===== src/rtl/player_movement_datapath_if.sv =====
// -----------------------------------------------------------------------------
// player_movement_datapath_if
//   Pixel-plot bus between the player movement datapath and the 160x120,
//   3-bit-colour VGA adapter. One pixel is written per cycle while plot is high.
//
//   x_out   [7:0]  pixel column
//   y_out   [6:0]  pixel row
//   colour  [2:0]  pixel colour
//   plot           write enable for the pixel above
//
//   master : the renderer (drives the bus)
//   slave  : the VGA adapter (consumes the bus)
// -----------------------------------------------------------------------------
interface player_movement_datapath_if;
    logic [7:0] x_out;
    logic [6:0] y_out;
    logic [2:0] colour;
    logic       plot;

    modport master (output x_out, output y_out, output colour, output plot);
    modport slave  (input  x_out, input  y_out, input  colour, input  plot);
endinterface


===== src/rtl/player_movement_datapath.sv =====
// -----------------------------------------------------------------------------
// player_movement_datapath
//   Owns the player's horizontal position and renders the player sprite.
//   It is driven by the one-hot state flags of the movement control FSM.
//   For each accepted move request it does three things in order:
//   erase the old sprite, step and clamp the position, then redraw the sprite.
//   A single extra request that arrives while a sequence is running is held
//   and run straight after that sequence.
//
// Ports
//   clk                    system clock, posedge
//   reset                  synchronous active-high reset
//   inInputState           FSM waiting for keys (no datapath action)
//   inSetAState            latch direction LEFT (wins over inSetDState)
//   inSetDState            latch direction RIGHT
//   inUpdatePositionState  one-cycle move request
//   player_x     [7:0]     committed sprite left x
//   busy                   erase/move/draw sequence in progress
//   vga                    plot bus to the VGA adapter (master side)
// -----------------------------------------------------------------------------
module player_movement_datapath #(
    parameter int         SCREEN_W      = 160,
    parameter int         PLAYER_W      = 8,
    parameter int         PLAYER_H      = 4,
    parameter int         Y_POS         = 112,
    parameter int         STEP          = 2,
    parameter int         START_X       = 76,
    parameter logic [2:0] PLAYER_COLOUR = 3'b111,
    parameter logic [2:0] BG_COLOUR     = 3'b000
) (
    input  logic       clk,
    input  logic       reset,
    input  logic       inInputState,
    input  logic       inSetAState,
    input  logic       inSetDState,
    input  logic       inUpdatePositionState,
    output logic [7:0] player_x,
    output logic       busy,
    player_movement_datapath_if.master vga
);

    localparam int PX_W = (PLAYER_W > 1) ? $clog2(PLAYER_W) : 1;
    localparam int PY_W = (PLAYER_H > 1) ? $clog2(PLAYER_H) : 1;
    localparam logic [PX_W-1:0] PX_LAST = PX_W'(PLAYER_W - 1);
    localparam logic [PY_W-1:0] PY_LAST = PY_W'(PLAYER_H - 1);

    typedef enum logic [2:0] {
        INIT_DRAW,
        IDLE,
        ERASE,
        MOVE,
        DRAW
    } state_t;

    // Next left x after one step. The sum is formed in 9 bits so that
    // x + STEP near the right wall cannot wrap before the clamp compares it.
    function automatic logic [7:0] calc_target(input logic [7:0] x, input logic left);
        logic [8:0] x9;
        logic [8:0] t;
        x9 = {1'b0, x};
        if (left) begin
            t = (x9 < 9'(STEP)) ? 9'd0 : x9 - 9'(STEP);
        end else begin
            t = (x9 > 9'(SCREEN_W - PLAYER_W - STEP)) ? 9'(SCREEN_W - PLAYER_W)
                                                       : x9 + 9'(STEP);
        end
        return 8'(t);
    endfunction

    state_t            state_q, state_d;
    logic              dir_left_q, dir_left_d;
    logic              pending_q, pending_d;
    logic [7:0]        player_x_q, player_x_d;
    logic [7:0]        target_q, target_d;
    logic [PX_W-1:0]   px_q, px_d;
    logic [PY_W-1:0]   py_q, py_d;
    logic              plot_q, plot_d;
    logic [7:0]        x_out_q, x_out_d;
    logic [6:0]        y_out_q, y_out_d;
    logic [2:0]        colour_q, colour_d;
    logic              busy_q, busy_d;

    logic              sweeping;
    logic              sweep_last;
    logic [7:0]        step_target;

    assign sweeping    = (state_q == INIT_DRAW) || (state_q == ERASE) || (state_q == DRAW);
    assign sweep_last  = (px_q == PX_LAST) && (py_q == PY_LAST);
    // Both the IDLE decision and the back-to-back decision at the end of DRAW
    // use the currently latched direction and the committed position.
    assign step_target = calc_target(player_x_q, dir_left_q);

    // NOTE: every signal written here gets a default first, so no path can
    // leave one unassigned and infer a latch.
    always_comb begin
        state_d    = state_q;
        dir_left_d = dir_left_q;
        pending_d  = pending_q;
        player_x_d = player_x_q;
        target_d   = target_q;
        px_d       = px_q;
        py_d       = py_q;
        plot_d     = 1'b0;
        x_out_d    = x_out_q;
        y_out_d    = y_out_q;
        colour_d   = colour_q;
        busy_d     = 1'b1;

        if (inSetAState) begin
            dir_left_d = 1'b1;
        end else if (inSetDState) begin
            dir_left_d = 1'b0;
        end

        // Busy-time requests are held one deep; a request while one is
        // already held is simply absorbed.
        if (inUpdatePositionState && (state_q != IDLE)) begin
            pending_d = 1'b1;
        end

        // Row-major sprite sweep: px fastest, counter wraps to 0 on the last
        // pixel so the next sweep always starts at the top-left corner.
        if (sweeping) begin
            plot_d   = 1'b1;
            x_out_d  = player_x_q + 8'(px_q);
            y_out_d  = 7'(Y_POS) + 7'(py_q);
            colour_d = (state_q == ERASE) ? BG_COLOUR : PLAYER_COLOUR;
            if (px_q == PX_LAST) begin
                px_d = '0;
                py_d = sweep_last ? '0 : py_q + 1'b1;
            end else begin
                px_d = px_q + 1'b1;
            end
        end

        unique case (state_q)
            INIT_DRAW: begin
                if (sweep_last) begin
                    state_d = IDLE;
                end
            end
            IDLE: begin
                busy_d = 1'b0;
                // A request held over from INIT_DRAW is served here as well.
                if (inUpdatePositionState || pending_q) begin
                    pending_d = 1'b0;
                    // At a wall the step is a no-op: nothing is redrawn.
                    if (step_target != player_x_q) begin
                        target_d = step_target;
                        state_d  = ERASE;
                    end
                end
            end
            ERASE: begin
                if (sweep_last) begin
                    state_d = MOVE;
                end
            end
            MOVE: begin
                player_x_d = target_q;
                state_d    = DRAW;
            end
            DRAW: begin
                if (sweep_last) begin
                    state_d = IDLE;
                    if (pending_q || inUpdatePositionState) begin
                        pending_d = 1'b0;
                        if (step_target != player_x_q) begin
                            target_d = step_target;
                            state_d  = ERASE;
                        end
                    end
                end
            end
            default: begin
                state_d = IDLE;
            end
        endcase
    end

    // NOTE: state registers use non-blocking assignments so every flop samples
    // the pre-edge value of every other flop.
    always_ff @(posedge clk) begin
        if (reset) begin
            state_q    <= INIT_DRAW;
            dir_left_q <= 1'b0;
            pending_q  <= 1'b0;
            player_x_q <= 8'(START_X);
            target_q   <= 8'(START_X);
            px_q       <= '0;
            py_q       <= '0;
            plot_q     <= 1'b0;
            x_out_q    <= '0;
            y_out_q    <= '0;
            colour_q   <= '0;
            busy_q     <= 1'b0;
        end else begin
            state_q    <= state_d;
            dir_left_q <= dir_left_d;
            pending_q  <= pending_d;
            player_x_q <= player_x_d;
            target_q   <= target_d;
            px_q       <= px_d;
            py_q       <= py_d;
            plot_q     <= plot_d;
            x_out_q    <= x_out_d;
            y_out_q    <= y_out_d;
            colour_q   <= colour_d;
            busy_q     <= busy_d;
        end
    end

    assign player_x   = player_x_q;
    assign busy       = busy_q;
    assign vga.x_out  = x_out_q;
    assign vga.y_out  = y_out_q;
    assign vga.colour = colour_q;
    assign vga.plot   = plot_q;

    // The movement FSM is one-hot, so at most one of its flags is high.
    a_flags_onehot0: assert property (@(posedge clk) disable iff (reset)
        $onehot0({inInputState, inSetAState, inSetDState, inUpdatePositionState}));

endmodule


===== src/flat_wrapper.sv =====
// flat-port wrapper written by rule: the top's interface ports become plain ports
module player_movement_datapath_flat 
#(
    parameter int         SCREEN_W      = 160,
    parameter int         PLAYER_W      = 8,
    parameter int         PLAYER_H      = 4,
    parameter int         Y_POS         = 112,
    parameter int         STEP          = 2,
    parameter int         START_X       = 76,
    parameter logic [2:0] PLAYER_COLOUR = 3'b111,
    parameter logic [2:0] BG_COLOUR     = 3'b000
)
  (clk, reset, inInputState, inSetAState, inSetDState, inUpdatePositionState, player_x, busy, vga_x_out, vga_y_out, vga_colour, vga_plot);
  player_movement_datapath_if vga_i ();
  input  logic clk;
  input  logic reset;
  input  logic inInputState;
  input  logic inSetAState;
  input  logic inSetDState;
  input  logic inUpdatePositionState;
  output logic [7:0] player_x;
  output logic busy;
  output wire logic [$bits(vga_i.x_out)-1:0] vga_x_out;
  output wire logic [$bits(vga_i.y_out)-1:0] vga_y_out;
  output wire logic [$bits(vga_i.colour)-1:0] vga_colour;
  output wire logic [$bits(vga_i.plot)-1:0] vga_plot;
  assign vga_x_out = vga_i.x_out;
  assign vga_y_out = vga_i.y_out;
  assign vga_colour = vga_i.colour;
  assign vga_plot = vga_i.plot;
  player_movement_datapath #(.SCREEN_W(SCREEN_W), .PLAYER_W(PLAYER_W), .PLAYER_H(PLAYER_H), .Y_POS(Y_POS), .STEP(STEP), .START_X(START_X), .PLAYER_COLOUR(PLAYER_COLOUR), .BG_COLOUR(BG_COLOUR)) u_core (.clk(clk), .reset(reset), .inInputState(inInputState), .inSetAState(inSetAState), .inSetDState(inSetDState), .inUpdatePositionState(inUpdatePositionState), .player_x(player_x), .busy(busy), .vga(vga_i));
endmodule

===== config.mk =====
export PLATFORM = ihp-sg13g2
export DESIGN_NAME = player_movement_datapath_flat
export DESIGN_NICKNAME = d
export VERILOG_FILES = /design/src/rtl/player_movement_datapath_if.sv /design/src/rtl/player_movement_datapath.sv /design/src/flat_wrapper.sv
export SDC_FILE = /design/constraint.sdc
export NUM_CORES = 1
export LEC_CHECK = 0
export BUFFER_PORTS_ARGS = -buffer_cell sg13g2_buf_4
export CORE_MARGIN = 30
export CORE_UTILIZATION = 57
export DETAILED_ROUTE_END_ITERATION = 16
export PLACE_DENSITY_LB_ADDON = 0.25
export SLEW_MARGIN = 20
export SYNTH_ARGS = -nofsm -noshare
export SYNTH_HDL_FRONTEND = slang
export SYNTH_SLANG_ARGS = --single-unit

===== constraint.sdc =====
create_clock -name clk -period 1.9 [get_ports clk]
set_clock_uncertainty 0.05 [all_clocks]
set_input_delay 0.095 -clock clk [delete_from_list [all_inputs] [get_ports clk]]
set_output_delay 0.095 -clock clk [all_outputs]
set_load 0.005 [all_outputs]

Yosys cells after proc, flatten, opt, wreduce, memory -nomap -nowiden
Index checks and enable logic that the tools add are counted.
- flip-flop bits (word level): 46
- input bits: 6
- word-level logic and storage cells: 70
- add/sub/neg operators: 6
- order comparisons: 2
- eq/ne operators: 13
- mux-type cells: 26
- reductions and logical operators: 11
- operator list (operator ; number):
    $mux 8 ; 6
    $mux 3 ; 8
    $pmux 8 s2 ; 1
    $pmux 3 s5 ; 1
    $ne 2x1->1 const B ; 5
    $add 8x2->8 const B ; 1
    $add 8x3->8 ; 1
    $gt 8x8->1 const B ; 1
    $lt 8x2->1 const B ; 1
    $ne 8x8->1 ; 1
    $sub 8x2->8 const B ; 1
    $mux 1 ; 7
    $add 5x3->6 const A ; 1
    $eq 3x2->1 const B ; 2
    $eq 3x3->1 const B ; 2
    $reduce_and 5->1 ; 1
    $mux 2 ; 2
    $reduce_and 2->1 ; 2
    $reduce_bool 2->1 ; 2
    $add 3x1->3 const B ; 1
    $eq 3x1->1 const B ; 1
    $logic_not 3->1 ; 1
    $logic_or 1x1->1 ; 3
    $ne 3x1->1 const B ; 1
    4 further kinds ; 5

Logic depth before layout (Yosys ltp)
Gate-level depths: netlist of run 1.
- depth in word-level cells: 8
- gate-level depth with buffers: 10

Worst setup path before layout of run 1
No wires, ideal clock.
- path type: reg2reg
- start: register u_core.player_x_q[6] (netlist: u_core.player_x[6])
- end: register u_core.target_q[2]
- setup time: 0.119 ns
- data arrival time: 1.291 ns
- data required time: 1.731 ns
- slack: 0.440 ns
- stages on the path, launching flop included: 10
- buffers on the path: 2
- period minus slack after synthesis: 1.460 ns
- path through: dfrbpq_1 -> buf_16 -> or2_1 -> buf_4 -> o21ai_1 -> nand4_1 -> a22oi_1 -> a21oi_2 -> mux2_1 -> or2_1
- word-level cells in the longest chain between the ends: 8
- elaborated cells between the ends (all ways): 12
- classes of those cells: 2 x add/sub; 2 x order compare; 1 x eq/ne; 7 x mux
- RTL lines (what ; line ; RTL):
    start: declaration ; player_movement_datapath.sv:73 ; logic [7:0] player_x_q, player_x_d;
    start signal: assignment ; player_movement_datapath.sv:188 ; player_x_q <= 8'(START_X);
    start signal: assignment ; player_movement_datapath.sv:201 ; player_x_q <= player_x_d;
    $add 8x2->8 (tied with other cells) ; player_movement_datapath.sv:65 ; : x9 + 9'(STEP);
    $mux 8, on equally long branches ; player_movement_datapath.sv:64, player_movement_datapath.sv:62 ;
    $mux 8 ; player_movement_datapath.sv:61 ; if (left) begin
    $ne 8x8->1 ; player_movement_datapath.sv:148, player_movement_datapath.sv:168 ;
    $mux 8 (*) ; player_movement_datapath.sv:148, player_movement_datapath.sv:168 ;
    $mux 8 (*) ; player_movement_datapath.sv:166 ; if (pending_q || inUpdatePositionState) begin
    $mux 8 ; player_movement_datapath.sv:164 ; if (sweep_last) begin
    $pmux 8 s2 (*) ; player_movement_datapath.sv:136 ; unique case (state_q)
    end signal: assignment ; player_movement_datapath.sv:189 ; target_q <= 8'(START_X);
    end signal: assignment ; player_movement_datapath.sv:202 ; target_q <= target_d;
    end: declaration ; player_movement_datapath.sv:74 ; logic [7:0] target_q, target_d;
Mark *: on every way between the ends. The rest lies on a longest branch, timed or not. The select of a mux whose other input is x is not followed.
A chain may end at the register's enable or synchronous reset.

Final worst setup path of run 1
- start: register u_core.player_x_q[3] (netlist: u_core.player_x[3])
- end: register u_core.target_q[1]
Same word-level chain as after synthesis.

==> results of run 1 <==
stage by stage:
stage                     utilization [%]  worst slack (ns)  std cells  total power [mW]  instance area (um2)
final                                70.5             0.171        357              1.59                 5070
after global routing                 70.5            0.0573        357              1.64                 5070
after CTS                            70.5             0.201        357              1.60                 5070
after detailed placement             68.5             0.246        347              1.25                 4920
after global placement               68.5             0.267        347              1.24                 4920
after floorplan                         -             0.440        315              1.21                 4610
logic make-up (layout without fill, tap and decap cells):
family,after synthesis,after routing
AND/OR/NAND/NOR,116,116
AO/OA/AOI/OAI,58,58
flip-flops,40,40
buffers and inverters,36,78
XOR/XNOR,19,19
multiplexers,4,4
other,2,42
worst max-delay path by stage:
| stage | slack [ns] | cells after the start | endpoint | startpoint |
|---|---|---|---|---|
| 2_1_floorplan | 0.44 | 9 | u_core.target_q[2]$_SDFFE_PP1P_ | u_core.player_x[6]$_SDFFE_PP1P_ |
| 3_3_place_gp | 0.27 | 9 | u_core.target_q[1]$_SDFFE_PP0P_ | u_core.player_x[3]$_SDFFE_PP1P_ |
| 3_5_place_dp | 0.25 | 9 | u_core.target_q[1]$_SDFFE_PP0P_ | u_core.player_x[3]$_SDFFE_PP1P_ |
| 4_1_cts | 0.20 | 9 | u_core.target_q[1]$_SDFFE_PP0P_ | u_core.player_x[3]$_SDFFE_PP1P_ |
| 5_1_grt | 0.06 | 9 | u_core.target_q[1]$_SDFFE_PP0P_ | u_core.player_x[3]$_SDFFE_PP1P_ |
| 6_report | 0.17 | 9 | u_core.target_q[1]$_SDFFE_PP0P_ | u_core.player_x[3]$_SDFFE_PP1P_ |
cells in the mapped netlist, drive strengths merged, types with 2 or more instances:
library cell  instances
a21o                  2
a21oi                31
a221oi                3
a22oi                 5
and2                  6
and3                  4
and4                  2
buf                  26
dfrbpq               40
inv                  10
mux2                  3
nand2                39
nand2b                4
nand3                 7
nand4                 5
nor2                 24
nor2b                 5
nor3                 13
o21ai                17
or2                   4
or3                   2
xnor2                12
xor2                  7
power groups by stage:
stage	registers (mW)	logic, mW	clock network [mW]
floorplan	1.16	0.0539	0
global placement	1.16	0.0831	0
detailed placement	1.16	0.0853	0
CTS	1.15	0.0869	0.365
global route	1.15	0.0982	0.394
finish	1.15	0.0867	0.354
sequential cells by signal (all words and copies together), names as in the netlist, 2 cells and up:
register and flops:
u_core.vga.x_out 8, u_core.vga.y_out 3, u_core.px_q 3, u_core.state_q 3, u_core.player_x 8, u_core.target_q 8, u_core.py_q 2
per-layer routing:
metal   wire (um)  track usage, %  vias to the layer above
Metal1          -               -                     1078
Metal2       4290            13.4                      867
Metal3       3380            7.98                       46
Metal4        234               0                        0
Metal5          0               0                        -
area by class of cell:
class / instances / area share, %
tie: 42 / 6.02
clock buffer: 9 / 2.58
multi-input combinational: 197 / 38.7
sequential: 40 / 38.7
timing repair buffer: 59 / 12.9
inverter: 10 / 1.07
critical path, cell delays in order (launching register included):
cell      delay [ns]
dfrbpq_1        0.23
buf_1           0.17
and4_2          0.24
nand2_1         0.10
nand4_1         0.08
a22oi_1         0.13
a21oi_2         0.21
buf_1           0.16
nand4_1         0.16
o21ai_1         0.07
==> results.yml, run 1 <==
synth:
  ys.flop_type: "dfrbpq_1"
  syn_area_um2: 4320
  synth.largest_area_cell: "dfrbpq_1"
  syn_area_per_cell_um2: 15.7
  synth_top_area_share_pct: 45.3
  syn_inst: 275
  synth-seq-cells: 40
  seq_area_frac_synth_pct: 45.3
  synth_compound_area_share_pct: 13.2
  ys_types: 36
  ys_top_cells_by_area: "dfrbpq_1 45%, nand2_1 6.5%, a21oi_1 6.1%"
  synthMuxAreaShare_pct: 2.14
  synth_xor_area_share_pct: 6.38
  synth_comb_area_leader: "simple AND/OR/NAND/NOR gates"
  synth-simple-area-share_pct: 23.7
  yosysWarnings: 1
floorplan:
  tap_cells: 0
  die_h_um: 147
  core_area_um2: 7190
  die_x_um: 147
  io_pins: 34
  dieArea_um2: 21600
  start_util_pct: 60.2
  rows: 22
timing:
  min_period_over_period_pct: 91.0
  fin_setup_tns_ns: 0
  finalHoldViolCount: 0
  fin_crit_ns: 1.73
  rsz0062_at_grt: "no"
  setup_viol: 0
  clock.fmax_mhz: 578
  drv_slew: 0
  fin_hold_ws_ns: 0.0427
  worst_pin_slew_ns: 0.272
  fanout_violations: 0
  slew_headroom_pct: 89.1
cts:
  cts_tree: "done"
  cts_setup_buffers: 0
  cts_hold_buf: 1
  clkLatencyLatePin_ns: 0.23
  h-tree-depth: 3
  cts_resized: 0
  clk_pin_slew_ns: 0.05
  clockBufferDepth: 2
  cts_root_buf: "buf_4"
  cts_buffers: 9
  cts_sinks: 40
worst_setup_path:
  crit_type: "reg -> reg"
  critPathArrivalTime_ns: 1.78
  cp.required_ns: 1.95
  regToRegSetupSlack_ns: 0.17
  cp-end-kind: "register"
  timing.rr.start: "u_core.player_x[3]$_SDFFE_PP1P_"
  r2r_end: "u_core.target_q[1]$_SDFFE_PP0P_"
  start_kind: "register"
  path_max_fanout: 8
  r2r_cells: 9
routing:
  drc_errors: 0
  wire_per_inst_um: 22.1
  vias: 1991
  dr.pass1.iters: 4
  antenna_left: 0
  drt_iter0_markers: 154
  drt_wl_total_um: 7900
  viasPerCell: 5.58
cells_and_area:
  drive_gt1_share_pct: 14.6
  insertedDiodeCount: 0
  final_cell_mix: "40 x dfrbpq_1, 40 x tiehi, 39 x nand2_1, 39 x buf_4, 29 x a21oi_1"
  seq_area_um2: 1960
  fill_cells: 341
  area.growth.synth_to_final_pct: 17.2
  final_nets: 365
  multi_input_area_um2: 1960
power_and_ir_drop:
  clkPwrFrac_pct: 22.3
  sequentialPowerShare_pct: 72.3
  power_switching_uw: 237
  p_int_mw: 1.35
  power_frac_comb_pct: 5.5
  switching_share_pct: 14.9
  powerDensity_nw_per_um2: 313
  leakage_nw: 161
  ir_drop_mv: 5.87
global_routing:
  grt_pass1_wl_um: 12700
  antenna_found_initial: 0
  grt_pass1_vias: 2036
  grt_max_degree: 9
  grt-ovfl-total: 0
  grtUsageTotal_pct: 5.19
hold_path:
  hold_path_end: "u_core.dir_left_q$_SDFFE_PP0P_"
  whs_path_depth: 4
  hold_class: "in -> reg"
  hp-start: "inSetDState"
placement:
  io_buffer_count: 30
  place_hpwl_um: 6340
  place.gp.congestion: 0.506
outcome:
  status: "finished clean"
flow_run:
  max_cap_viol_count: 0
Note: power is estimated with default switching activity, not from simulation.
==> run 2, diff against run 1 <==
- clock period: 1.9 -> 1.6 ns (I/O delays scaled with it)
==> results.yml, run 2 (same netlist as run 1, synthesis figures left out) <==
outcome:
  status: "finished clean"
worst_setup_path:
  r2r_cells: 8
  crit_top_cell: "o21ai_1"
  cp-end-kind: "register"
  start_kind: "register"
  r2r_end: "u_core.target_q[0]$_SDFFE_PP0P_"
  cp_slowest_cell: "or4_2"
  cp.required_ns: 1.65
  regToRegSetupSlack_ns: 0.1
  slowest_delay_ns: 0.26
  crit_family: "simple AND/OR/NAND/NOR gates"
  critPathArrivalTime_ns: 1.55
  path_cells: "or4_2 > nand2b_2 > o21ai_1 > nor2_1 > a21oi_2 > buf_1 > nand4_1 > o21ai_1"
  path_buf_inv: 1
  path_max_fanout: 7
  timing.rr.start: "u_core.player_x[3]$_SDFFE_PP1P_"
  crit_type: "reg -> reg"
cells_and_area:
  seq_area_um2: 1960
  fin_util_pct: 72.6
  final_nets: 381
  final_cell_mix: "41 x buf_1, 40 x tiehi, 39 x nand2_1, 39 x buf_4, 39 x dfrbpq_1"
  insertedDiodeCount: 0
  area.growth.synth_to_final_pct: 20.6
  fill_cells: 329
  final_cells: 373
  mostFrequentLayoutCell: "buf_1"
  drive_gt1_share_pct: 15.0
  multi_input_area_um2: 1960
  stdcell_area_um2: 5210
floorplan:
  die_x_um: 147
  start_util_pct: 60.2
  dieArea_um2: 21600
  io_pins: 34
  core_area_um2: 7190
  rows: 22
  tap_cells: 0
  die_h_um: 147
placement:
  dpl_cell_area_um2: 5000
  io_buffer_count: 30
  dp_cells: 357
  place.gp.congestion: 0.515
  place_ws_ns: 0.0598
  place_hpwl_um: 6420
global_routing:
  grt-ovfl-total: 0
  grt_pass1_vias: 2039
  grt_pass1_wl_um: 12900
  grt_max_degree: 9
  antenna_found_initial: 0
  grtUsageTotal_pct: 5.23
timing:
  setup_ws_ns: 0.0992
  setup_viol: 0
  fin_crit_ns: 1.50
  min_period_over_period_pct: 93.8
  fanout_violations: 0
  clock.fmax_mhz: 666
  slew_headroom_pct: 89.9
  finalHoldViolCount: 0
  worst_pin_slew_ns: 0.254
  drv_slew: 0
hold_path:
  hp-start: "inUpdatePositionState"
  hold_class: "in -> reg"
  hold_path_end: "u_core.pending_q$_SDFF_PP0_"
  whs_path_depth: 4
routing:
  drc_errors: 0
  antenna_left: 0
  viasPerCell: 5.60
  wire_per_inst_um: 21.9
  vias: 2089
  drt_wl_total_um: 8170
  dr.pass1.iters: 4
  drt_iter0_markers: 200
flow_run:
  max_cap_viol_count: 0
cts:
  cts_root_buf: "buf_4"
  cts_buffers: 9
  cts_tree: "done"
  cts_sinks: 40
  h-tree-depth: 3
  clk_pin_slew_ns: 0.04
  clkLatencyLatePin_ns: 0.23
  clockBufferDepth: 2
power_and_ir_drop:
  finalPower_mw: 1.90
  powerDensity_nw_per_um2: 364
  leakage_nw: 153
  ir_drop_mv: 3.32
run 2: report_power, final:
group          internal, mW  switching [mW]
sequential             1.35          0.0102
combinational        0.0523          0.0600
clock                 0.206           0.220
total                  1.61           0.290
run 2: metrics by stage:
step / TNS, ns / hold slack (ns)
final: 0 / 0.118
after CTS: 0 / 0.111
after global placement: 0 / 0.189
after global routing: -0.0370 / 0.112
after floorplan: 0 / 0.125
after detailed placement: 0 / 0.187
run 2: worst max-delay path by stage:
stage,startpoint,endpoint,cells past startpoint
after floorplan,u_core.player_x[6]$_SDFFE_PP1P_,u_core.target_q[2]$_SDFFE_PP1P_,9
after global placement,u_core.player_x[3]$_SDFFE_PP1P_,u_core.target_q[5]$_SDFFE_PP0P_,8
after detailed placement,u_core.player_x[3]$_SDFFE_PP1P_,u_core.target_q[4]$_SDFFE_PP0P_,8
after CTS,u_core.player_x[3]$_SDFFE_PP1P_,u_core.target_q[4]$_SDFFE_PP0P_,8
after global routing,u_core.player_x[5]$_SDFFE_PP0P_,u_core.target_q[7]$_SDFFE_PP0P_,8
final,u_core.player_x[3]$_SDFFE_PP1P_,u_core.target_q[0]$_SDFFE_PP0P_,8
run 2: metal layers:
layer   up-vias  track usage (%)  wire length [um]
Metal1     1109                -                 -
Metal2      941             13.9              4520
Metal4        0                0               193
Metal3       39             7.69              3450
Metal5        -                0                 0
run 2: timing repair:
item | 4_1_cts | 5_1_grt
resized for setup | 0 | 4
endpoints found under the setup margin | 0 | 7
hold buffers | 2 | 0
setup buffers | 0 | 5
hold endpoints to repair | 1 | 0
run 2: cell type report:
cell class / count / share of cell area [%]
multi-input cells: 197 / 37.7
flip-flops and latches: 40 / 37.6
repair buffers: 75 / 15.3
tie cells: 42 / 5.85
clock buffers: 9 / 2.51
inverters: 10 / 1.04
run 2: worst register-to-register path: stages, from the launching register on:
cell and delay (ns):
dfrbpq_2 0.21, or4_2 0.26, nand2b_2 0.15, o21ai_1 0.12
nor2_1 0.08, a21oi_2 0.18, buf_1 0.11, nand4_1 0.13
o21ai_1 0.07
